The PDK used here is IHP SG13G2 with a modified .lib file: the timing, capacitance and power values were changed, while the .lef, .gds and wire RC files are unchanged. All results below are for the modified .lib, and differ from what the original PDK gives.

### src/rtl/hist_frame_controller_pkg.sv
// Shared sizing defaults and state encodings for the histogram frame controller
// and its CDF accumulator.
package hist_frame_controller_pkg;

  localparam int DEF_BIN_CNT = 256;
  localparam int DEF_CNT_W   = 16;
  localparam int DEF_CDF_W   = 24;

  // Calculator address space holds two banks of bins; readout index is one bank wide.
  localparam int ADDR_W = 9;
  localparam int BIN_W  = 8;

  typedef enum logic {
    IDLE    = 1'b0,
    COLLECT = 1'b1
  } col_state_t;

  typedef enum logic [1:0] {
    RD_IDLE = 2'd0,
    RD_ADDR = 2'd1,
    RD_CAP  = 2'd2,
    RD_OUT  = 2'd3
  } rd_state_t;

endpackage

### src/rtl/hist_cdf_accumulator.sv
// Running cumulative sum over one histogram bank: saturating adder, bin index
// counter and the registered CDF output.
module hist_cdf_accumulator
  import hist_frame_controller_pkg::*;
#(
  parameter int BIN_CNT = DEF_BIN_CNT,
  parameter int CNT_W   = DEF_CNT_W,
  parameter int CDF_W   = DEF_CDF_W
) (
  input  logic             clk,
  input  logic             rst,
  input  logic             clear,
  input  logic             capture,
  input  logic             advance,
  input  logic [CNT_W-1:0] rd_data,
  output logic [CDF_W-1:0] cdf_data,
  output logic [BIN_W-1:0] cdf_bin,
  output logic             cdf_valid,
  output logic             cdf_last
);

  localparam logic [BIN_W-1:0] LAST_BIN = BIN_W'(BIN_CNT - 1);

  // Unsigned add with clamp to all-ones; counts are never negative so one carry bit suffices.
  function automatic logic [CDF_W-1:0] sat_add(input logic [CDF_W-1:0] acc,
                                               input logic [CNT_W-1:0] inc);
    logic [CDF_W:0] sum;
    sum = {1'b0, acc} + {{(CDF_W + 1 - CNT_W){1'b0}}, inc};
    return sum[CDF_W] ? {CDF_W{1'b1}} : sum[CDF_W-1:0];
  endfunction

  logic [CDF_W-1:0] acc_r;
  logic [BIN_W-1:0] idx_r;
  logic             valid_r;
  logic             last_r;

  // Sum, index and output flags; the sum register is presented directly as cdf_data.
  always_ff @(posedge clk or posedge rst) begin
    if (rst) begin
      acc_r   <= {CDF_W{1'b0}};
      idx_r   <= {BIN_W{1'b0}};
      valid_r <= 1'b0;
      last_r  <= 1'b0;
    end else if (clear) begin
      acc_r   <= {CDF_W{1'b0}};
      idx_r   <= {BIN_W{1'b0}};
      valid_r <= 1'b0;
      last_r  <= 1'b0;
    end else if (capture) begin
      acc_r   <= sat_add(acc_r, rd_data);
      valid_r <= 1'b1;
      last_r  <= (idx_r == LAST_BIN);
    end else if (advance) begin
      valid_r <= 1'b0;
      last_r  <= 1'b0;
      if (idx_r != LAST_BIN) begin
        idx_r <= idx_r + BIN_W'(1);
      end
    end
  end

  assign cdf_data  = acc_r;
  assign cdf_bin   = idx_r;
  assign cdf_valid = valid_r;
  assign cdf_last  = last_r;

endmodule

### src/rtl/hist_frame_controller.sv
// Frame gating, ping-pong bank selection and CDF readout sequencing that sits
// beside a dual-bank histogram calculator.
module hist_frame_controller
  import hist_frame_controller_pkg::*;
#(
  parameter int BIN_CNT = DEF_BIN_CNT,
  parameter int CNT_W   = DEF_CNT_W,
  parameter int CDF_W   = DEF_CDF_W
) (
  input  logic              clk,
  input  logic              rst,
  input  logic              frame_start,
  input  logic              pix_valid,
  input  logic              frame_end,
  output logic              hist_in_valid,
  output logic [ADDR_W-1:0] hist_base_address,
  output logic              hist_end_of_frame,
  output logic [ADDR_W-1:0] hist_rd_addr,
  input  logic [CNT_W-1:0]  hist_rd_data,
  output logic [CDF_W-1:0]  cdf_data,
  output logic [BIN_W-1:0]  cdf_bin,
  output logic              cdf_valid,
  input  logic              cdf_ready,
  output logic              cdf_last,
  output logic              busy,
  output logic              overrun_err
);

  localparam logic [ADDR_W-1:0] BANK0_BASE = {ADDR_W{1'b0}};
  localparam logic [ADDR_W-1:0] BANK1_BASE = ADDR_W'(BIN_CNT);
  localparam logic [BIN_W-1:0]  LAST_BIN   = BIN_W'(BIN_CNT - 1);

  col_state_t        col_state_r;
  col_state_t        col_state_s;
  rd_state_t         rd_state_r;
  rd_state_t         rd_state_s;
  logic [ADDR_W-1:0] base_r;
  logic [ADDR_W-1:0] rd_base_r;
  logic [ADDR_W-1:0] rd_addr_r;
  logic              overrun_r;
  logic              eof_s;
  logic              start_s;
  logic              handshake_s;
  logic              capture_s;
  logic              advance_s;

  // Collect FSM: pixel gating and end-of-frame forwarding (frame_end beats frame_start).
  always_comb begin
    col_state_s   = col_state_r;
    hist_in_valid = 1'b0;
    eof_s         = 1'b0;
    case (col_state_r)
      IDLE: begin
        if (frame_start) begin
          col_state_s = COLLECT;
        end else begin
          col_state_s = IDLE;
        end
      end
      COLLECT: begin
        hist_in_valid = pix_valid;
        eof_s         = frame_end;
        if (frame_end) begin
          col_state_s = IDLE;
        end else begin
          col_state_s = COLLECT;
        end
      end
      default: begin
        col_state_s = IDLE;
      end
    endcase
  end

  // A closed frame only swaps banks when the previous readout has drained.
  assign start_s     = eof_s && (rd_state_r == RD_IDLE);
  assign handshake_s = cdf_valid && cdf_ready;

  // Readout FSM: address, capture, then hold the output until accepted.
  always_comb begin
    rd_state_s = rd_state_r;
    capture_s  = 1'b0;
    advance_s  = 1'b0;
    case (rd_state_r)
      RD_IDLE: begin
        if (start_s) begin
          rd_state_s = RD_ADDR;
        end else begin
          rd_state_s = RD_IDLE;
        end
      end
      RD_ADDR: begin
        rd_state_s = RD_CAP;
      end
      RD_CAP: begin
        capture_s  = 1'b1;
        rd_state_s = RD_OUT;
      end
      RD_OUT: begin
        if (handshake_s) begin
          advance_s = 1'b1;
          if (cdf_bin != LAST_BIN) begin
            rd_state_s = RD_ADDR;
          end else begin
            rd_state_s = RD_IDLE;
          end
        end else begin
          rd_state_s = RD_OUT;
        end
      end
      default: begin
        rd_state_s = RD_IDLE;
      end
    endcase
  end

  // State registers for both FSMs.
  always_ff @(posedge clk or posedge rst) begin
    if (rst) begin
      col_state_r <= IDLE;
      rd_state_r  <= RD_IDLE;
    end else begin
      col_state_r <= col_state_s;
      rd_state_r  <= rd_state_s;
    end
  end

  // Bank toggle, readout address generation and sticky overrun.
  always_ff @(posedge clk or posedge rst) begin
    if (rst) begin
      base_r    <= BANK0_BASE;
      rd_base_r <= BANK0_BASE;
      rd_addr_r <= {ADDR_W{1'b0}};
      overrun_r <= 1'b0;
    end else begin
      if (start_s) begin
        base_r    <= (base_r == BANK0_BASE) ? BANK1_BASE : BANK0_BASE;
        rd_base_r <= base_r;
        rd_addr_r <= base_r;
      end else if (advance_s && (cdf_bin != LAST_BIN)) begin
        rd_addr_r <= rd_base_r + ADDR_W'(cdf_bin) + ADDR_W'(1);
      end
      if (eof_s && !start_s) begin
        overrun_r <= 1'b1;
      end
    end
  end

  hist_cdf_accumulator #(
    .BIN_CNT (BIN_CNT),
    .CNT_W   (CNT_W),
    .CDF_W   (CDF_W)
  ) u_cdf_acc (
    .clk       (clk),
    .rst       (rst),
    .clear     (start_s),
    .capture   (capture_s),
    .advance   (advance_s),
    .rd_data   (hist_rd_data),
    .cdf_data  (cdf_data),
    .cdf_bin   (cdf_bin),
    .cdf_valid (cdf_valid),
    .cdf_last  (cdf_last)
  );

  assign hist_base_address = base_r;
  assign hist_end_of_frame = eof_s;
  assign hist_rd_addr      = rd_addr_r;
  assign busy              = (rd_state_r != RD_IDLE);
  assign overrun_err       = overrun_r;

endmodule

### config.mk
export PLATFORM = ihp-sg13g2
export DESIGN_NAME = hist_frame_controller
export DESIGN_NICKNAME = d
export VERILOG_FILES = /design/src/rtl/hist_frame_controller_pkg.sv /design/src/rtl/hist_cdf_accumulator.sv /design/src/rtl/hist_frame_controller.sv
export SDC_FILE = /design/constraint.sdc
export NUM_CORES = 1
export LEC_CHECK = 0
export ABC_CLOCK_PERIOD_IN_PS = 3200
export BUFFER_PORTS_ARGS = -buffer_cell sg13g2_buf_4
export CAP_MARGIN = 40
export CORE_MARGIN = 20
export CORE_UTILIZATION = 35
export DETAILED_ROUTE_END_ITERATION = 10
export LIB_FILES = /design/modified/sg13g2_stdcell_typ_1p20V_25C.lib
export PLACE_DENSITY = 0.58
export SLEW_MARGIN = 20
export SYNTH_ARGS = -nofsm -noshare
export SYNTH_HDL_FRONTEND = slang
export SYNTH_HIERARCHICAL = 1
export SYNTH_SLANG_ARGS = --single-unit
### constraint.sdc
create_clock -name clk -period 3.2 [get_ports clk]
set_clock_uncertainty 0.15 [all_clocks]
set_input_delay 0.64 -clock clk [delete_from_list [all_inputs] [get_ports clk]]
set_output_delay 0.64 -clock clk [all_outputs]
set_load 0.01 [all_outputs]
### ihp-sg13g2_excerpts/config.mk
# From ihp-sg13g2/config.mk (excerpt)
# The design's config.mk overrides what is set with ?=.
export DONT_USE_CELLS += \
sg13g2_lgcp_1 \
sg13g2_sighold \
sg13g2_slgcp_1 \
sg13g2_dfrbp_2
export CORE_MARGIN ?= 17.5
export PLACE_DENSITY ?= 0.65
export MIN_ROUTING_LAYER    ?= Metal2
export MAX_ROUTING_LAYER    ?= Metal5
### ihp-sg13g2_excerpts/tech.lef
# From ihp-sg13g2/lef/sg13g2_tech.lef (excerpt)
LAYER Metal2
  TYPE ROUTING ;
  DIRECTION VERTICAL ;
  PITCH 0.48 ;
  WIDTH 0.20 ;
END Metal2
LAYER Metal3
  TYPE ROUTING ;
  DIRECTION HORIZONTAL ;
  PITCH 0.42 ;
  WIDTH 0.20 ;
END Metal3
LAYER Metal4
  TYPE ROUTING ;
  DIRECTION VERTICAL ;
  PITCH 0.48 ;
  WIDTH 0.20 ;
END Metal4
LAYER Metal5
  TYPE ROUTING ;
  DIRECTION HORIZONTAL ;
  PITCH 0.42 ;
  WIDTH 0.20 ;
END Metal5
# From ihp-sg13g2/lef/sg13g2_stdcell.lef (excerpt)
SITE CoreSite
  CLASS CORE ;
  SIZE 0.48 BY 3.78 ;
END CoreSite
### ihp-sg13g2_excerpts/setRC.tcl
# From ihp-sg13g2/setRC.tcl (excerpt)
# Resistance in kohm and capacitance in pF, per um of wire. Final timing uses extracted values instead.
set_layer_rc -layer Metal2 -resistance 2.53519E-03 -capacitance 1.69121E-04
set_layer_rc -layer Metal3 -resistance 1.54329E-03 -capacitance 1.82832E-04
set_layer_rc -layer Metal4 -resistance 6.31424E-04 -capacitance 1.66454E-04
set_layer_rc -layer Metal5 -resistance 6.84051E-04 -capacitance 8.57431E-05
set_wire_rc -signal -resistance 2.07259E-03 -capacitance 1.73072E-04
set_wire_rc -clock -resistance 2.48603E-03 -capacitance 1.44812E-04
### ihp-sg13g2_excerpts/modified/cells.lib
/* modified .lib: these are not the original PDK's values */
/* Excerpt of the modified library that the flow read. Cells: for some kinds of gate, the type with
   the most instances after synthesis (run 1). It also covers part of the worst setup path after
   synthesis (run 1). Delay tables are given for some arcs of that path, cut to the rows and columns
   near its slews and loads. Where several tables fit an arc's edges, the slowest sets its delay;
   tables that set no delay on this path are left out. Further tables are examples, with their first
   few index points only. Everything else is left out. */
/* /design/modified/sg13g2_stdcell_typ_1p20V_25C.lib (modified) */
library (sg13g2_stdcell_typ_1p20V_25C) {
  delay_model : table_lookup;
  capacitive_load_unit (1,pf);
  leakage_power_unit : "1pW";
  time_unit : "1ns";
  voltage_unit : "1V";
  nom_voltage : 1.2;
  power_lut_template (POWER_7x7ds1) {
    variable_1 : input_transition_time;
    variable_2 : total_output_net_capacitance;
  }
  lu_table_template (TIMING_DELAY_7x7ds1) {
    variable_1 : input_net_transition;
    variable_2 : total_output_net_capacitance;
  }
  power_lut_template (passive_POWER_7x1ds1) {
    variable_1 : input_transition_time;
  }
  cell (sg13g2_a21oi_1) {
    area : 9.072;
    cell_leakage_power : 85.8578;
    pin (Y) {
      direction : "output";
      function : "!((A1*A2)+B1)";
    }
    pin (A1) {
      direction : "input";
      capacitance : 0.00250155;
    }
    pin (A2) {
      direction : "input";
      capacitance : 0.00253108;
    }
    pin (B1) {
      direction : "input";
      capacitance : 0.00238898;
    }
  }
  cell (sg13g2_a221oi_1) {
    area : 14.5152;
    pin (Y) {
      direction : "output";
      function : "!((A1*A2)+(B1*B2)+C1)";
      timing () {
        related_pin : "B1";
        timing_sense : negative_unate;
        timing_type : combinational;
        when : "(A1 * !A2 * B2 * !C1)";
        cell_rise (TIMING_DELAY_7x7ds1) {
          index_1 ("0.0186, 0.0966");
          index_2 ("0.001, 0.0234");
          values ( \
            "0.0820746, 0.25476", \
            "0.10501, 0.280317" \
          );
        }
      }
    }
    pin (A1) {
      direction : "input";
      capacitance : 0.00246224;
    }
    pin (A2) {
      direction : "input";
      capacitance : 0.00249205;
    }
    pin (B1) {
      direction : "input";
      capacitance : 0.00242736;
    }
    pin (B2) {
      direction : "input";
      capacitance : 0.00250709;
    }
    pin (C1) {
      direction : "input";
      capacitance : 0.0023704;
    }
  }
  cell (sg13g2_and2_1) {
    area : 9.072;
    cell_leakage_power : 55.044;
    pin (X) {
      direction : "output";
      function : "(A*B)";
      timing () {
        related_pin : "A";
        timing_sense : positive_unate;
        timing_type : combinational;
        cell_rise (TIMING_DELAY_7x7ds1) {
          index_1 ("0.0186, 0.0966, 0.174");
          index_2 ("0.001, 0.0234, 0.039");
          values ( \
            "0.0722643, 0.147239, 0.194876", \
            "0.107351, 0.183387, 0.23094", \
            "0.130376, 0.207313, 0.255112" \
          );
        }
      }
    }
    pin (A) {
      direction : "input";
      capacitance : 0.00203405;
    }
    pin (B) {
      direction : "input";
      capacitance : 0.0020289;
    }
  }
  cell (sg13g2_buf_1) {
    area : 7.2576;
    cell_leakage_power : 61.7775;
    pin (X) {
      direction : "output";
      function : "A";
    }
    pin (A) {
      direction : "input";
      capacitance : 0.00183335;
    }
  }
  cell (sg13g2_buf_8) {
    area : 23.5872;
    pin (X) {
      direction : "output";
      function : "A";
      timing () {
        related_pin : "A";
        timing_sense : positive_unate;
        timing_type : combinational;
        cell_fall (TIMING_DELAY_7x7ds1) {
          index_1 ("0.0186, 0.0966");
          index_2 ("0.001, 0.1872");
          values ( \
            "0.078801, 0.16073", \
            "0.125247, 0.208689" \
          );
        }
      }
    }
    pin (A) {
      direction : "input";
      capacitance : 0.00693828;
    }
  }
  cell (sg13g2_dfrbpq_1) {
    area : 48.9888;
    cell_leakage_power : 311.415;
    pin (Q) {
      direction : "output";
      function : "IQ";
      timing () {
        related_pin : "CLK";
        timing_sense : non_unate;
        timing_type : rising_edge;
        cell_rise (TIMING_DELAY_7x7ds1) {
          index_1 ("0.0186, 0.0966, 0.174");
          index_2 ("0.001, 0.0234, 0.039");
          values ( \
            "0.12036, 0.170598, 0.203951", \
            "0.14929, 0.199971, 0.233413", \
            "0.169055, 0.219643, 0.253077" \
          );
        }
      }
    }
    pin (CLK) {
      direction : "input";
      capacitance : 0.00249271;
      internal_power () {
        rise_power (passive_POWER_7x1ds1) {
          index_1 ("0.0186, 0.0966, 0.174");
          values ( \
            "0.0129248, 0.0124728, 0.0125037" \
          );
        }
      }
    }
    pin (D) {
      direction : "input";
      capacitance : 0.00127766;
    }
    pin (RESET_B) {
      direction : "input";
      capacitance : 0.00457799;
    }
    ff (IQ,IQN) {
      clear : "RESET_B'";
      clocked_on : "CLK";
      next_state : "D";
    }
  }
  cell (sg13g2_inv_1) {
    area : 5.4432;
    cell_leakage_power : 23.9412;
    pin (Y) {
      direction : "output";
      function : "!(A)";
      timing () {
        related_pin : "A";
        timing_sense : negative_unate;
        timing_type : combinational;
        cell_rise (TIMING_DELAY_7x7ds1) {
          index_1 ("0.0186, 0.0966, 0.174");
          index_2 ("0.001, 0.0234");
          values ( \
            "0.0302301, 0.124798", \
            "0.0585551, 0.187247", \
            "0.0727052, 0.236714" \
          );
        }
      }
    }
    pin (A) {
      direction : "input";
      capacitance : 0.00220794;
    }
  }
  cell (sg13g2_mux2_1) {
    area : 18.144;
    cell_leakage_power : 142.877;
    pin (X) {
      direction : "output";
      function : "(!S*A0)+(S*A1)";
      timing () {
        related_pin : "A0";
        timing_sense : positive_unate;
        timing_type : combinational;
        cell_rise (TIMING_DELAY_7x7ds1) {
          index_1 ("0.0186, 0.0966");
          index_2 ("0.001, 0.0234, 0.039");
          values ( \
            "0.0847611, 0.160528, 0.208152", \
            "0.122863, 0.198986, 0.246714" \
          );
        }
      }
    }
    pin (A0) {
      direction : "input";
      capacitance : 0.00258591;
    }
    pin (A1) {
      direction : "input";
      capacitance : 0.00268269;
    }
    pin (S) {
      direction : "input";
      capacitance : 0.00469679;
    }
  }
  cell (sg13g2_nand3_1) {
    area : 9.072;
    cell_leakage_power : 33.1302;
    pin (Y) {
      direction : "output";
      function : "!(A*B*C)";
      timing () {
        related_pin : "B";
        timing_sense : negative_unate;
        timing_type : combinational;
        cell_fall (TIMING_DELAY_7x7ds1) {
          index_1 ("0.0186, 0.0966, 0.174");
          index_2 ("0.001, 0.0234");
          values ( \
            "0.0485165, 0.171665", \
            "0.0721638, 0.202989", \
            "0.0877576, 0.231696" \
          );
        }
      }
      internal_power () {
        related_pin : "C";
        rise_power (POWER_7x7ds1) {
          index_1 ("0.0186, 0.0966");
          index_2 ("0.001, 0.0234, 0.039");
          values ( \
            "0.0018627, 0.00187214, 0.00184076", \
            "0.00169454, 0.00178763, 0.00178304" \
          );
        }
      }
    }
    pin (A) {
      direction : "input";
      capacitance : 0.00236141;
    }
    pin (B) {
      direction : "input";
      capacitance : 0.00246778;
    }
    pin (C) {
      direction : "input";
      capacitance : 0.00244292;
    }
  }
  cell (sg13g2_nor2_1) {
    area : 7.2576;
    cell_leakage_power : 41.4618;
    pin (Y) {
      direction : "output";
      function : "!(A+B)";
    }
    pin (A) {
      direction : "input";
      capacitance : 0.00297987;
    }
    pin (B) {
      direction : "input";
      capacitance : 0.00286068;
    }
  }
  cell (sg13g2_nor4_2) {
    area : 21.7728;
    pin (Y) {
      direction : "output";
      function : "!(A+B+C+D)";
      timing () {
        related_pin : "A";
        timing_sense : negative_unate;
        timing_type : combinational;
        cell_rise (TIMING_DELAY_7x7ds1) {
          index_1 ("0.0966, 0.174, 0.3294");
          index_2 ("0.001, 0.0468, 0.078");
          values ( \
            "0.120261, 0.362666, 0.525503", \
            "0.134916, 0.379856, 0.542877", \
            "0.154825, 0.410057, 0.573612" \
          );
        }
      }
    }
    pin (A) {
      direction : "input";
      capacitance : 0.0056437;
    }
    pin (B) {
      direction : "input";
      capacitance : 0.00560282;
    }
    pin (C) {
      direction : "input";
      capacitance : 0.00555862;
    }
    pin (D) {
      direction : "input";
      capacitance : 0.00542329;
    }
  }
  cell (sg13g2_o21ai_1) {
    area : 9.072;
    cell_leakage_power : 60.7872;
    pin (Y) {
      direction : "output";
      function : "!((A1+A2)*B1)";
      timing () {
        related_pin : "A2";
        timing_sense : negative_unate;
        timing_type : combinational;
        cell_fall (TIMING_DELAY_7x7ds1) {
          index_1 ("0.0186, 0.0966, 0.174, 0.3294");
          index_2 ("0.001, 0.0234, 0.039");
          values ( \
            "0.0515123, 0.175112, 0.259197", \
            "0.0819609, 0.221051, 0.306222", \
            "0.0986054, 0.258924, 0.348133", \
            "0.118295, 0.319914, 0.419863" \
          );
        }
      }
      internal_power () {
        related_pin : "B1";
        rise_power (POWER_7x7ds1) {
          index_1 ("0.0186, 0.0966");
          index_2 ("0.001, 0.0234");
          values ( \
            "0.00205411, 0.00267701", \
            "0.00186809, 0.00239073" \
          );
        }
      }
    }
    pin (A1) {
      direction : "input";
      capacitance : 0.00350641;
    }
    pin (A2) {
      direction : "input";
      capacitance : 0.00347422;
    }
    pin (B1) {
      direction : "input";
      capacitance : 0.00333802;
    }
  }
  cell (sg13g2_or3_2) {
    area : 14.5152;
    pin (X) {
      direction : "output";
      function : "(A+B+C)";
      timing () {
        related_pin : "A";
        timing_sense : positive_unate;
        timing_type : combinational;
        cell_fall (TIMING_DELAY_7x7ds1) {
          index_1 ("0.0966, 0.174");
          index_2 ("0.001, 0.0468");
          values ( \
            "0.192439, 0.282834", \
            "0.212561, 0.303287" \
          );
        }
      }
    }
    pin (A) {
      direction : "input";
      capacitance : 0.00196512;
    }
    pin (B) {
      direction : "input";
      capacitance : 0.00191637;
    }
    pin (C) {
      direction : "input";
      capacitance : 0.0018215;
    }
  }
  cell (sg13g2_or4_1) {
    area : 14.5152;
    cell_leakage_power : 43.4381;
    pin (X) {
      direction : "output";
      function : "(A+B+C+D)";
    }
    pin (A) {
      direction : "input";
      capacitance : 0.00196677;
    }
    pin (B) {
      direction : "input";
      capacitance : 0.00189783;
    }
    pin (C) {
      direction : "input";
      capacitance : 0.00187294;
    }
    pin (D) {
      direction : "input";
      capacitance : 0.00181054;
    }
  }
  cell (sg13g2_tielo) {
    area : 7.2576;
    cell_leakage_power : 21.4038;
    pin (L_LO) {
      direction : "output";
      function : "0";
    }
  }
  cell (sg13g2_xnor2_1) {
    area : 14.5152;
    cell_leakage_power : 72.0638;
    pin (Y) {
      direction : "output";
      function : "!(A^B)";
      timing () {
        related_pin : "A";
        timing_sense : non_unate;
        timing_type : combinational;
        cell_rise (TIMING_DELAY_7x7ds1) {
          index_1 ("0.0186, 0.0966, 0.174");
          index_2 ("0.001, 0.0234");
          values ( \
            "0.0462367, 0.158453", \
            "0.0696471, 0.185796", \
            "0.0841901, 0.209412" \
          );
        }
      }
    }
    pin (A) {
      direction : "input";
      capacitance : 0.00449743;
    }
    pin (B) {
      direction : "input";
      capacitance : 0.00407065;
    }
  }
}
The following results are with the modified .lib, not the original.
==> After elaboration in Yosys (flattened, before gate mapping) <==
Index checks and enable logic that the tools add are counted.
{ "op_classes": {"bitwise_logic": 1, "n_mux": 27, "n_eq_ne": 6, "n_addsub": 4, "n_reduce_logical": 14} }
{ "ops": {"columns": ["op", "count"], "rows": [
  ["2-to-1 mux 24 bit", 3],
  ["2-to-1 mux 8 bit", 4],
  ["2-to-1 mux 9 bit", 3],
  ["adder 24 x 16 -> 25 bit", 1],
  ["2-to-1 mux 1 bit", 14],
  ["nonzero test 2 bit", 5],
  ["adder 9 x 1 -> 9 bit, second input constant", 1],
  ["adder 9 x 8 -> 9 bit", 1],
  ["logical NOT 9 bit", 1],
  ["adder 8 x 1 -> 8 bit, second input constant", 1],
  ["equality test 8 bit, second input constant", 1],
  ["!= test 8 bit, second input constant", 1],
  ["case mux 2 bit (4 select lines)", 1],
  ["equality test 2 bit, second input constant", 2],
  ["logical AND 1 bit", 4],
  ["AND reduction 3 bit", 1],
  ["nonzero test 3 bit", 1],
  ["equality test 2 x 1 -> 1 bit, second input constant", 1],
  ["logical NOT 2 bit", 1],
  ["2-to-1 mux 2 bit", 1],
  ["!= test 2 bit, second input constant", 1],
  ["case mux 1 bit (2 select lines)", 1],
  ["logical NOT 1 bit", 1],
  ["inverter 1 bit", 1]
]} }
{ "word_totals": {"out_inout_bits": 56, "register_bits": 65, "wordCells": 62} }

==> Logic depth before layout (Yosys ltp) <==
Gate-level depths: netlist (run 1).
{ "depth": {"depth_word": 6, "depth_mapped": 12, "depth_no_buf": 10} }

==> Hierarchy <==
The synthesis (run 1) kept the hierarchy.
{ "modules_own_cells": {"columns": ["mod", "area_each_um2", "instances", "cells_per_inst", "seq_area_each_um2"], "rows": [
  ["hist_cdf_accumulator", 4514.0, 1, 328, 1665.6],
  ["hist_frame_controller", 1449.7, 1, 86, 734.8]
]} }

==> Worst setup path after synthesis (run 1) <==
OpenSTA, ideal clock, no wires.
{ "synth_timing": {"path_kind": "input-to-reg", "start": "in hist_rd_data[0]", "end": "reg u_cdf_acc.acc_r[15] (netlist: u_cdf_acc/cdf_data[15])", "path_slack_ns": 0.946, "stages": 10, "required_ns": 2.947, "path_buffers": 1, "arrival_ns": 2.001, "path_cell_list": "nand3_1 a221oi_1 o21ai_1 nor4_2 or3_1 a22oi_1 or3_2 buf_8 a21o_1 a221oi_1"} }
{ "synth_between": {"elab_chain_cells": 4} }
{ "synth_lines": {"columns": ["element", "line_no", "rtl"], "rows": [
  ["start, declared", "hist_frame_controller.sv:19", "input logic [CNT_W-1:0] hist_rd_data,"],
  ["adder 24 x 16 -> 25 bit", "hist_cdf_accumulator.sv:28", "sum = {1'b0, acc} + {{(CDF_W + 1 - CNT_W){1'b0}}, inc};"],
  ["2-to-1 mux 24 bit", "hist_cdf_accumulator.sv:29", "return sum[CDF_W] ? {CDF_W{1'b1}} : sum[CDF_W-1:0];"],
  ["2-to-1 mux 24 bit", "hist_cdf_accumulator.sv:49", "end else if (capture) begin"],
  ["2-to-1 mux 24 bit", "hist_cdf_accumulator.sv:44", "end else if (clear) begin"],
  ["end signal, assigned", "hist_cdf_accumulator.sv:40", "acc_r <= {CDF_W{1'b0}};"],
  ["end signal, assigned", "hist_cdf_accumulator.sv:45", "acc_r <= {CDF_W{1'b0}};"],
  ["end signal, assigned", "hist_cdf_accumulator.sv:50", "acc_r <= sat_add(acc_r, rd_data);"],
  ["end, declared", "hist_cdf_accumulator.sv:32", "logic [CDF_W-1:0] acc_r;"]
]} }
No other way between the ends. The select of a mux whose other input is x is not followed.
A chain may end at the register's enable or synchronous reset.

==> Worst setup path in the final report (run 1) <==
{ "layout_timing": {"start": "in hist_rd_data[0]", "end": "reg u_cdf_acc.acc_r[14] (netlist: u_cdf_acc/cdf_data[14])"} }
The elaborated chain is that of the path after synthesis.

==> The excerpt's cells in the synthesized netlist (run 1) <==
{ "synth_cell_usage": {"columns": ["lib_cell", "count", "total_area_um2"], "rows": [
  ["dfrbpq_1", 49, 2400.5],
  ["o21ai_1", 49, 444.5],
  ["nand3_1", 35, 317.5],
  ["nor2_1", 35, 254.0],
  ["a21oi_1", 29, 263.1],
  ["inv_1", 28, 152.4],
  ["buf_1", 18, 130.6],
  ["xnor2_1", 13, 188.7],
  ["and2_1", 13, 117.9],
  ["a221oi_1", 11, 159.7],
  ["mux2_1", 5, 90.7],
  ["buf_8", 4, 94.3],
  ["or4_1", 4, 58.1],
  ["or3_2", 2, 29.0],
  ["nor4_2", 1, 21.8],
  ["tielo", 1, 7.3],
  ["types not in the excerpt (19)", 117, 1233.6],
  ["total", 414, 5963.7]
]} }

==> Cell delays on the worst setup path before layout (run 1) <==
OpenSTA, ideal clock, no wires.
{ "synth_path_start": {"path_kind": "input-to-reg", "input_arrival_ns": 0.6400} }
{ "synth_arcs": {"columns": ["lib_cell", "pins", "edge_in_out", "input_slew_ns", "fanout", "output_load_pF", "arc_delay_ns"], "rows": [
  ["nand3_1", "B to Y", "rise to fall", 0.0000, 2, 0.0057, 0.0682],
  ["a221oi_1", "B1 to Y", "fall to rise", 0.0729, 2, 0.0078, 0.1513],
  ["o21ai_1", "A2 to Y", "rise to fall", 0.1434, 5, 0.0185, 0.2106],
  ["nor4_2", "A to Y", "fall to rise", 0.1650, 5, 0.0144, 0.2050],
  ["or3_1", "B to X", "rise to rise", 0.1632, 2, 0.0051, 0.1341],
  ["a22oi_1", "A1 to Y", "rise to fall", 0.0363, 4, 0.0164, 0.1020],
  ["or3_2", "A to X", "fall to fall", 0.1032, 2, 0.0088, 0.2095],
  ["buf_8", "A to X", "fall to fall", 0.0505, 10, 0.0226, 0.1074],
  ["a21o_1", "A1 to X", "fall to fall", 0.0314, 1, 0.0024, 0.0869],
  ["a221oi_1", "B1 to Y", "fall to rise", 0.0237, 1, 0.0013, 0.0857]
]} }
{ "synth_path_end": {"arrival_ns": 2.0007, "required_ns": 2.9471, "path_slack_ns": 0.9464} }

The following results are with the modified .lib, not the original.
==> out/metrics.yaml, run 1 <==
path_buf_inv: 2
post-cts-setup-buffer-count: 0
taps: 0
final_cell_area_um2: 7160
maxSlewViolCount: 0
min_to: "overrun_err"
drc: 0
multi_input_area_um2: 3120
path_clk_slew_ns: 0.06
portBuffers: 69
grt-ovfl-total: 0
regArea_um2: 2400
antenna_found_initial: 0
n_fill_cell: 1013
first_pass_iters: 4
min_from: "overrun_err"
crit_arrival_ns: 2.41
layout.cells.non_filler: 513
timing.rr.end: "u_cdf_acc/cdf_data[14]"
cpLargestDelayFamily: "compound AO/OA/AOI/OAI gates"
crit_top_cell: "a221oi_1"
status: "completed"
nets: 530
relSlewSlack: 0.835
core_um2: 16200
grt_max_degree: 9
fp.dieH_um: 171
hold_violations: 0
dp_hpwl_um: 10300
io_pins: 78
fin_setup_tns_ns: 0
numCtsBuffers: 9
period_minus_slack_ns: 2.37
post-place-cells: 497
wl_um: 12900
synthesis.area_um2: 5960
fin_crit_sh: 0.739
grt_pass1_vias: 3213
maxCapViolations: 0
setup_viol: 0
required_ns: 3.25
crit_fanout: 7
hold_buffers: 0
worst_path_largest_cell_delay_ns: 0.24
avgSynthCellArea_um2: 14.4
timing.rr.start: "u_cdf_acc/cdf_data[5]"
avgViaCountPerCell: 6.19
place_congestion: 0.506
critPathCaptureType: "register"
die_area_um2: 29100
drt_iter0_markers: 141
cts.sinks: 49
drive_gt1_frac: 0.170
htreeDepth: 3
yosysSeqAreaShare: 0.403
area_growth_pct: 20.0
yosysUniqueCellTypes: 35
holdPathStages: 1
grt_usage: 0.0612
clk_path_buf_depth: 2
cts_tree: "done"
worst_slew_pin_slew_ns: 0.413
worst-setup-path-type: "input port to register"
vdd_drop_max_mv: 6.64
root_buffer: "buf_4"
diodes: 0
rsz0062_at_grt: "no"
worstHoldPathType: "register to register"
start_util: 0.368
rr_worst_depth: 11
post_dp_cell_area_um2: 6990
die_w_um: 171
powerDensity_nw_per_um2: 401
cp-start-kind: "input port"
rows: 33
syn-instance-count: 414
ys.warnings.count: 4
clk_latency_ns: 0.30
ant_nets: 0
p_leak_uw: 0.239
worstPathCellList: "buf_4 -> a21oi_1 -> a221oi_1 -> o21ai_1 -> nor4_2 -> or3_1 -> a22oi_1 -> nor3_2 -> buf_1 -> nor2_1 -> a221oi_1"
detail_route.wl_per_cell_um: 25.1
grt_pass1_wl_um: 20400
num_vias: 3177
ys_ff_latch: 49
r2r_slack_ns: 0.99
cts_resized: 0
cp_slowest_cell: "buf_1"
clock.fmax_mhz: 423
drv_fanout: 0
per-layer routing:
metal / wire length [um] / vias to the layer above / track usage
Metal1: - / 1681 / -
Metal4: 101 / 0 / 0
Metal5: 0 / - / 0
Metal3: 6010 / 43 / 0.102
Metal2: 6750 / 1453 / 0.148
Yosys cell counts:
cell	number	area share
or2_1	4	0.0061
and2_1	13	0.020
nor4_2	1	0.0037
dfrbpq_1	49	0.40
or3_2	2	0.0049
nor3_1	21	0.032
buf_4	1	0.0024
inv_8	1	0.0030
xor2_1	9	0.022
nor3_2	4	0.011
and3_1	6	0.013
buf_1	18	0.022
nor2b_1	7	0.011
xnor2_1	13	0.032
or4_1	4	0.0097
nand4_1	7	0.013
a22oi_1	6	0.011
or3_1	2	0.0043
nor2_1	35	0.043
nand2_1	25	0.030
a21oi_1	29	0.044
nor4_1	2	0.0037
o21ai_1	49	0.075
buf_8	4	0.016
inv_1	28	0.026
a21o_1	7	0.015
and4_1	7	0.017
tielo	1	0.0012
buf_2	2	0.0030
nand3_1	35	0.053
nand2b_1	3	0.0046
mux2_1	5	0.015
a221oi_1	11	0.027
inv_2	1	0.0012
nand3b_1	2	0.0043
worst reg2reg max path: stages, from the launching register on:
cell and delay (ns):
dfrbpq_1 0.19, buf_1 0.19, nand2_1 0.09, a221oi_1 0.20
o21ai_1 0.18, o21ai_1 0.18, or3_1 0.14, a22oi_1 0.13
nor3_2 0.19, buf_1 0.24, nor2_1 0.11, a221oi_1 0.13
kinds of logic (layout without fill, tap and decap cells):
| logic type | count (synthesis) | in the layout | synth area share |
|---|---|---|---|
| and+or+nand+nor | 180 | 180 | 0.283 |
| AOI/OAI and AO/OA | 102 | 102 | 0.171 |
| buffers and inverters | 55 | 147 | 0.0730 |
| DFF | 49 | 49 | 0.403 |
| xor gates and xnor gates | 22 | 22 | 0.0535 |
| muxes | 5 | 5 | 0.0152 |
| other | 1 | 8 | 0.00122 |
cell usage in the layout (no fill, tap or decap), types with 8 or more instances in the layout:
cell / synthesis / final
nand3_1: 35 / 35
tielo: 1 / 8
buf_4: 1 / 78
o21ai_1: 49 / 49
inv_1: 28 / 35
and2_1: 13 / 13
dfrbpq_1: 49 / 49
a21oi_1: 29 / 29
nor2_1: 35 / 35
buf_1: 18 / 32
nor3_1: 21 / 21
a221oi_1: 11 / 11
nand2_1: 25 / 25
xnor2_1: 13 / 13
xor2_1: 9 / 9
how the worst max path moves through the flow:
stage	start	endpoint	cells past startpoint
2_1_floorplan	hist_rd_data[0]	u_cdf_acc/cdf_data[15]	10
3_3_place_gp	hist_rd_data[0]	u_cdf_acc/cdf_data[14]	11
3_5_place_dp	hist_rd_data[0]	u_cdf_acc/cdf_data[11]	11
4_1_cts	hist_rd_data[0]	u_cdf_acc/cdf_data[11]	11
5_1_grt	hist_rd_data[0]	u_cdf_acc/cdf_data[14]	11
6_report	hist_rd_data[0]	u_cdf_acc/cdf_data[14]	11
state kept, by name, indices dropped and copies added (netlist names):
register,count
u_cdf_acc/cdf_valid,1
hist_rd_addr,9
u_cdf_acc/cdf_last,1
hist_base_address,1
rd_base_r,1
overrun_err,1
u_cdf_acc/cdf_bin,8
u_cdf_acc/cdf_data,24
rd_state_r,2
col_state_r,1
layout make-up:
cell class | count | share of cell area
multi-input cells | 309 | 0.436
inverters | 30 | 0.0248
tie cells | 8 | 0.00811
clock inverters | 7 | 0.00532
repair buffers | 101 | 0.172
flip-flops and latches | 49 | 0.335
clock buffers | 9 | 0.0182
per-stage QoR:
| stage | hold WS, ns | setup WS [ns] | utilization | total power [uW] |
|---|---|---|---|---|
| after detailed placement | 0.0640 | 0.508 | 0.431 | 2640 |
| after global routing | 0.0843 | 0.657 | 0.441 | 3060 |
| after global placement | 0.0640 | 0.567 | 0.431 | 2620 |
| after floorplan | 0.0751 | 0.946 | - | 2130 |
| final | 0.0757 | 0.835 | 0.441 | 2870 |
| after CTS | 0.0771 | 0.817 | 0.441 | 2890 |
power breakdown:
part	total [uW]	internal [uW]	switching, uW
clock network	255	126	130
registers	1510	1360	156
logic	1100	552	551
total	2870	2030	837
No activity file was read; power rests on OpenSTA's default activity.
==> run 2: changes to the inputs <==
--- a/config.mk
+++ b/config.mk
@@ -5,7 +5,7 @@
 export SDC_FILE = /design/constraint.sdc
 export NUM_CORES = 1
 export LEC_CHECK = 0
-export ABC_CLOCK_PERIOD_IN_PS = 3200
+export ABC_CLOCK_PERIOD_IN_PS = 2500
 export BUFFER_PORTS_ARGS = -buffer_cell sg13g2_buf_4
 export CAP_MARGIN = 40
 export CORE_MARGIN = 20
==> constraint.sdc (replaced) <==
create_clock -name clk -period 2.5 [get_ports clk]
set_clock_uncertainty 0.15 [all_clocks]
set_input_delay 0.5 -clock clk [delete_from_list [all_inputs] [get_ports clk]]
set_output_delay 0.5 -clock clk [all_outputs]
set_load 0.01 [all_outputs]
The following results are with the modified .lib, not the original.
==> run 2 against run 1 <==
Effect of this change: routed wire length down 1.3%; sequential share of layout area shrank 0.22 points; register-to-register slack lost 0.57 ns; sequential power increased by 28%; hold slack improved by 0.0047 ns; highest routed layer unchanged.
==> out/metrics.yaml, run 2 (synthesized netlist as in run 1, its figures left out) <==
drc: 0  # unchanged
clkPwrFrac: 0.092  # +0.003
layout_common_cells: "buf_4 (78), o21ai_1 (49), dfrbpq_1 (49)"
period_minus_slack_ns: 2.16
route.layer.metal2.wl_um: 6370  # -5.6%
crit_top_cell: "o21ai_1"
diodes: 0  # unchanged
final_cell_area_um2: 7210  # +0.66%
io_pins: 78  # unchanged
setup_viol: 0  # unchanged
grt_pass1_vias: 3307  # +2.9%
drv_fanout: 0  # unchanged
start_util: 0.368  # unchanged
path_buf_inv: 2  # unchanged
routed.top_layer: "Metal4"
multi_input_area_um2: 3120  # unchanged
cts_tree: "done"
cp-start-kind: "input port"
metal3WireLength_um: 6090  # +1.4%
worst-setup-path-type: "input port to register"
detail_route.wl_per_cell_um: 24.5  # -2.5%
relSlewSlack: 0.790  # -0.0449
num_vias: 3193  # +0.50%
area_growth_pct: 20.8
maxSlewViolCount: 0  # unchanged
grt-ovfl-total: 0  # unchanged
r2r_slack_ns: 0.42  # -0.57 ns
drt_iter0_markers: 208  # +48%
path_clk_slew_ns: 0.06  # about the same
critPathCaptureType: "register"
p_int_uw: 2610  # +28%
power.switching_uw: 1080  # +29%
first_pass_iters: 4  # unchanged
fp.dieH_um: 171  # unchanged
regArea_um2: 2400  # unchanged
metal4_length_um: 226  # +120%
portBuffers: 69  # unchanged
hold_violations: 0  # unchanged
status: "completed"
powerDensity_nw_per_um2: 512  # +28%
largest_reg_flops: 24  # unchanged
nets: 536  # +1.1%
crit_fanout: 7  # unchanged
clk_latency_ns: 0.30  # about the same
drive_gt1_frac: 0.171  # +0.00189
avgViaCountPerCell: 6.15  # -0.66%
rsz0062_at_grt: "no"
place_congestion: 0.510  # +0.65%
fin_crit_sh: 0.863
grt_pass1_wl_um: 20600  # +0.81%
clk_path_buf_depth: 2  # unchanged
maxCapViolations: 0  # unchanged
cts.sinks: 49  # unchanged
grt_usage: 0.0609  # -0.000241
taps: 0  # unchanged
worst_path_largest_cell_delay_ns: 0.23  # about the same
post_dp_cell_area_um2: 7040  # +0.67%
switching_share: 0.292  # +0.000322
required_ns: 2.55  # -0.70 ns
antenna_found_initial: 0  # unchanged
post-cts-setup-buffer-count: 0  # unchanged
ant_nets: 0  # unchanged
power_frac_comb: 0.385  # about the same
clock.fmax_mhz: 464
n_fill_cell: 987  # -2.6%
holdPathStages: 1  # unchanged
hold_buffers: 0  # unchanged
vdd_drop_max_mv: 5.21  # -22%
cts_resized: 0  # unchanged
die_w_um: 171  # unchanged
worst_slew_pin_slew_ns: 0.526  # +0.113 ns
die_area_um2: 29100  # unchanged
cp.depth: 11  # unchanged
dp_hpwl_um: 10200  # -1.8%
p_leak_uw: 0.241  # +0.62%
core_um2: 16200  # unchanged
layout_commonest_cell: "buf_4"
wl_um: 12700  # -1.3%
worstHoldPathType: "register to register"
numCtsBuffers: 9  # unchanged
grt_max_degree: 9  # unchanged
worstPathCellList: "buf_4 -> nand3_1 -> a221oi_1 -> o21ai_1 -> nor4_2 -> or3_1 -> a22oi_1 -> nor3_2 -> buf_2 -> o21ai_1 -> a21oi_1"
crit_arrival_ns: 2.20  # -0.21 ns
fin_setup_tns_ns: 0  # unchanged
cpLargestDelayFamily: "compound AO/OA/AOI/OAI gates"
cp_slowest_cell: "nor3_2"
p_seq_frac: 0.523  # -0.004
root_buffer: "buf_4"
rr_worst_depth: 10  # -1
rows: 33  # unchanged
htreeDepth: 3  # unchanged
run 2: path summary, 6_finish.rpt:
kind                                       start                    end
min in group asynchronous                    rst    u_cdf_acc/cdf_valid
max                              hist_rd_data[0]  u_cdf_acc/cdf_data[7]
max in group asynchronous                    rst  u_cdf_acc/cdf_data[7]
min reg2reg                          overrun_err            overrun_err
min                                  overrun_err            overrun_err
max reg2reg                u_cdf_acc/cdf_data[0]  u_cdf_acc/cdf_data[7]
run 2: area by class of cell:
class,count,share of cell area
inverters,30,0.0247
flip-flops and latches,49,0.333
clock inverters,7,0.00529
multi-input cells,309,0.433
repair buffers,107,0.178
clock buffers,9,0.0181
tie cells,8,0.00806
run 2: power by group through the flow:
stage	Sequential (uW)	Combinational, uW	Clock, uW
2_1_floorplan	1970	758	0
3_3_place_gp	1950	1420	0
3_5_place_dp	1950	1430	0
4_1_cts	1930	1440	347
5_1_grt	1970	1600	374
6_report	1930	1420	338
run 2: per-layer routing:
metal / GRT usage / vias up
Metal1: - / 1692
Metal2: 0.145 / 1443
Metal3: 0.103 / 58
Metal4: 0 / 0
Metal5: 0 / -
run 2: through the flow:
| step | setup slack (ns) | util | std cells | total power, uW | hold WS, ns |
|---|---|---|---|---|---|
| floorplan | 0.386 | - | 421 | 2730 | 0.0751 |
| global placement | 0.126 | 0.434 | 503 | 3370 | 0.0612 |
| detailed placement | 0.0334 | 0.434 | 503 | 3380 | 0.0665 |
| CTS | 0.327 | 0.444 | 519 | 3720 | 0.0802 |
| global route | 0.212 | 0.444 | 519 | 3940 | 0.0934 |
| finish | 0.343 | 0.444 | 519 | 3690 | 0.0804 |
==> run 3: changes to the inputs <==
--- a/config.mk
+++ b/config.mk
@@ -12,9 +12,7 @@
 export CORE_UTILIZATION = 35
 export DETAILED_ROUTE_END_ITERATION = 10
 export LIB_FILES = /design/modified/sg13g2_stdcell_typ_1p20V_25C.lib
-export PLACE_DENSITY = 0.58
-export SLEW_MARGIN = 20
+export PLACE_DENSITY = 0.59
 export SYNTH_ARGS = -nofsm -noshare
 export SYNTH_HDL_FRONTEND = slang
-export SYNTH_HIERARCHICAL = 1
 export SYNTH_SLANG_ARGS = --single-unit
The following results are with the modified .lib, not the original.
==> run 3 against run 2 <==
Effect of this change: via count fell by 21%; sequential cell count down 8; area after synthesis down 16%; hold slack worse by 0.0039 ns; clock power is 9.8% lower; routed wire length down 15%; critical endpoint is now u_cdf_acc.cdf_data[5]; largest cell class unchanged; highest routed layer unchanged.
==> out/metrics.yaml, run 3 <==
status: "completed"
switching_share: 0.286  # -0.00599
portBuffers: 69  # unchanged
largest_reg_flops: 24  # unchanged
period_minus_slack_ns: 2.09  # -0.0678 ns
crit_arrival_ns: 2.12  # -0.08 ns
root_buffer: "buf_4"
setup_viol: 0  # unchanged
grt_max_degree: 9  # unchanged
regArea_um2: 2010  # -16%
metal4_length_um: 98  # -57%
grt_usage: 0.0582  # -0.00275
required_ns: 2.53  # -0.02 ns
worst-setup-path-type: "input port to register"
wl_um: 10800  # -15%
synthMuxAreaShare: 0.0108  # -0.00441
synth_top_area_frac: 0.399  # -0.00386
clk_latency_ns: 0.28  # -0.02 ns
nets: 451  # -16%
layout_commonest_cell: "buf_4"
path_clk_slew_ns: 0.06  # about the same
clkPwrFrac: 0.096  # +0.004
start_util: 0.360  # -0.00779
htreeDepth: 3  # unchanged
n_fill_cell: 891  # -9.7%
yosysUniqueCellTypes: 33  # -5.7%
post-cts-setup-buffer-count: 0  # unchanged
dp_hpwl_um: 8830  # -13%
worst_path_largest_cell_delay_ns: 0.23  # about the same
synth_area_leaders: "dfrbpq_1 (40%), o21ai_1 (7.0%), a221oi_1 (6.3%), and2_1 (5.6%), nor2_1 (4.3%)"
drc: 0  # unchanged
numCtsBuffers: 9  # unchanged
grt-ovfl-total: 0  # unchanged
first_pass_iters: 4  # unchanged
hold_buffers: 0  # unchanged
diodes: 0  # unchanged
avgViaCountPerCell: 5.83  # -5.2%
syn-instance-count: 349  # -16%
drt_iter0_markers: 102  # -51%
synth.largest_area_cell: "dfrbpq_1"
place_congestion: 0.521  # +2.3%
cp-start-kind: "input port"
pre_cts_ws_ns: 0.0939  # +0.0605 ns
core_um2: 14000  # -14%
ys_ff_latch: 41  # -16%
crit_top_cell: "o21ai_1"
cp_slowest_cell: "and2_1"
rsz0062_at_grt: "no"
p_leak_uw: 0.209  # -13%
worst_slew_pin_slew_ns: 0.282  # -0.244 ns
p_int_uw: 2270  # -13%
finish.utilization: 0.435  # -0.00899
synth-compound-area-share: 0.187  # +0.0153
avgSynthCellArea_um2: 14.4  # +0.22%
num_vias: 2532  # -21%
route.layer.metal2.wl_um: 6060  # -4.9%
rows: 31  # -6.1%
synth_flop_cell: "dfrbpq_1"
fin_crit_sh: 0.836  # -0.0271
synth_comb_area_leader: "simple AND/OR/NAND/NOR gates"
detail_route.wl_per_cell_um: 25.0  # +2.0%
synth_xor_area_frac: 0.0576  # +0.00407
die_area_um2: 25600  # -12%
routed.top_layer: "Metal4"
layout_common_cells: "buf_4 (78), dfrbpq_1 (41), o21ai_1 (39)"
vdd_drop_max_mv: 5.63  # +8.2%
drive_gt1_frac: 0.198  # +0.0267
r2r_slack_ns: 0.47  # +0.05 ns
multi_input_area_um2: 2540  # -19%
yosysSeqAreaShare: 0.399  # -0.00386
die_w_um: 160  # -6.2%
maxCapViolations: 0  # unchanged
worstPathCellList: "buf_4 -> xor2_1 -> and3_1 -> nand4_1 -> or2_1 -> a22oi_1 -> o21ai_1 -> o21ai_1 -> and2_1 -> buf_2 -> o21ai_1 -> a221oi_1"
power_frac_comb: 0.396  # +0.011
metal3WireLength_um: 4680  # -23%
hold_violations: 0  # unchanged
ys.warnings.count: 1  # -3
fp.dieH_um: 160  # -6.2%
setup_ws_ns: 0.410  # +0.0678 ns
yosys.cell_count.top_type: "dfrbpq_1"
cts_resized: 0  # unchanged
antenna_found_initial: 0  # unchanged
worstHoldPathType: "register to register"
clk_path_buf_depth: 2  # unchanged
cts.sinks: 41  # -16%
area_growth_pct: 21.0  # about the same
io_pins: 78  # unchanged
powerDensity_nw_per_um2: 522  # +1.9%
hold_ws_ns: 0.0764  # -0.00395 ns
clock.fmax_mhz: 479  # +3.2%
fin_setup_tns_ns: 0  # unchanged
synth_simple_gate_area_frac: 0.249  # -0.0340
power.switching_uw: 909  # -16%
taps: 0  # unchanged
synthesis.area_um2: 5040  # -16%
crit_fanout: 8  # +1
grt_pass1_wl_um: 17300  # -16%
synth_commonest_cells: "dfrbpq_1 (41), o21ai_1 (39), and2_1 (31)"
grt_pass1_vias: 2652  # -20%
critPathCaptureType: "register"
drv_fanout: 0  # unchanged
ant_nets: 0  # unchanged
maxSlewViolCount: 0  # unchanged
p_seq_frac: 0.508  # -0.015
cts_tree: "done"
relSlewSlack: 0.888  # +0.0971
-- run 3: power groups by stage --
| stage | logic [uW] | registers [uW] | clock network, uW |
|---|---|---|---|
| after global placement | 1260 | 1630 | 0 |
| after floorplan | 729 | 1630 | 0 |
| after global routing | 1410 | 1650 | 341 |
| after detailed placement | 1270 | 1640 | 0 |
| after CTS | 1280 | 1620 | 314 |
| final | 1260 | 1620 | 305 |
-- run 3: cell families after synthesis --
group	after synthesis
DFF	41
buffers and inverters	57
other	1
muxes	3
AOI/OAI and AO/OA	86
xor gates and xnor gates	20
and+or+nand+nor	141
-- run 3: final timing paths --
path                                   startpoint               endpoint  cells after the start
min                                   overrun_err            overrun_err                      1
min reg2reg                           overrun_err            overrun_err                      1
max                               hist_rd_data[7]  u_cdf_acc.cdf_data[5]                     12
max reg2reg                u_cdf_acc.cdf_data[11]  u_cdf_acc.cdf_data[4]                     11
min in group asynchronous                     rst        hist_rd_addr[8]                      2
max in group asynchronous                     rst            overrun_err                      4
-- run 3: final cells by class --
cell class	instances	area share
Timing Repair Buffer	91	0.191
Inverter	28	0.0250
Sequential cell	41	0.330
Clock inverter	7	0.00625
Tie cell	8	0.00953
Multi-Input combinational cell	250	0.417
Clock buffer	9	0.0214
-- run 3: critical path, delay by kind of cell --
kind / cells / cell delay (ns)
simple gates: 4 / 0.65
xor+xnor: 1 / 0.09
buf+inv: 2 / 0.32
compound gates: 5 / 0.56
-- run 3: routing by layer --
metal | track usage | vias up
Metal5 | 0 | -
Metal4 | 0 | 0
Metal3 | 0.0913 | 24
Metal2 | 0.148 | 1117
Metal1 | - | 1391
-- run 3: stage by stage --
stage / power, uW / std cells / area (um^2)
final: 3180 / 434 / 6090
after floorplan: 2360 / 356 / 5090
after CTS: 3220 / 434 / 6090
after global placement: 2890 / 418 / 5930
after global routing: 3400 / 434 / 6090
after detailed placement: 2910 / 418 / 5930
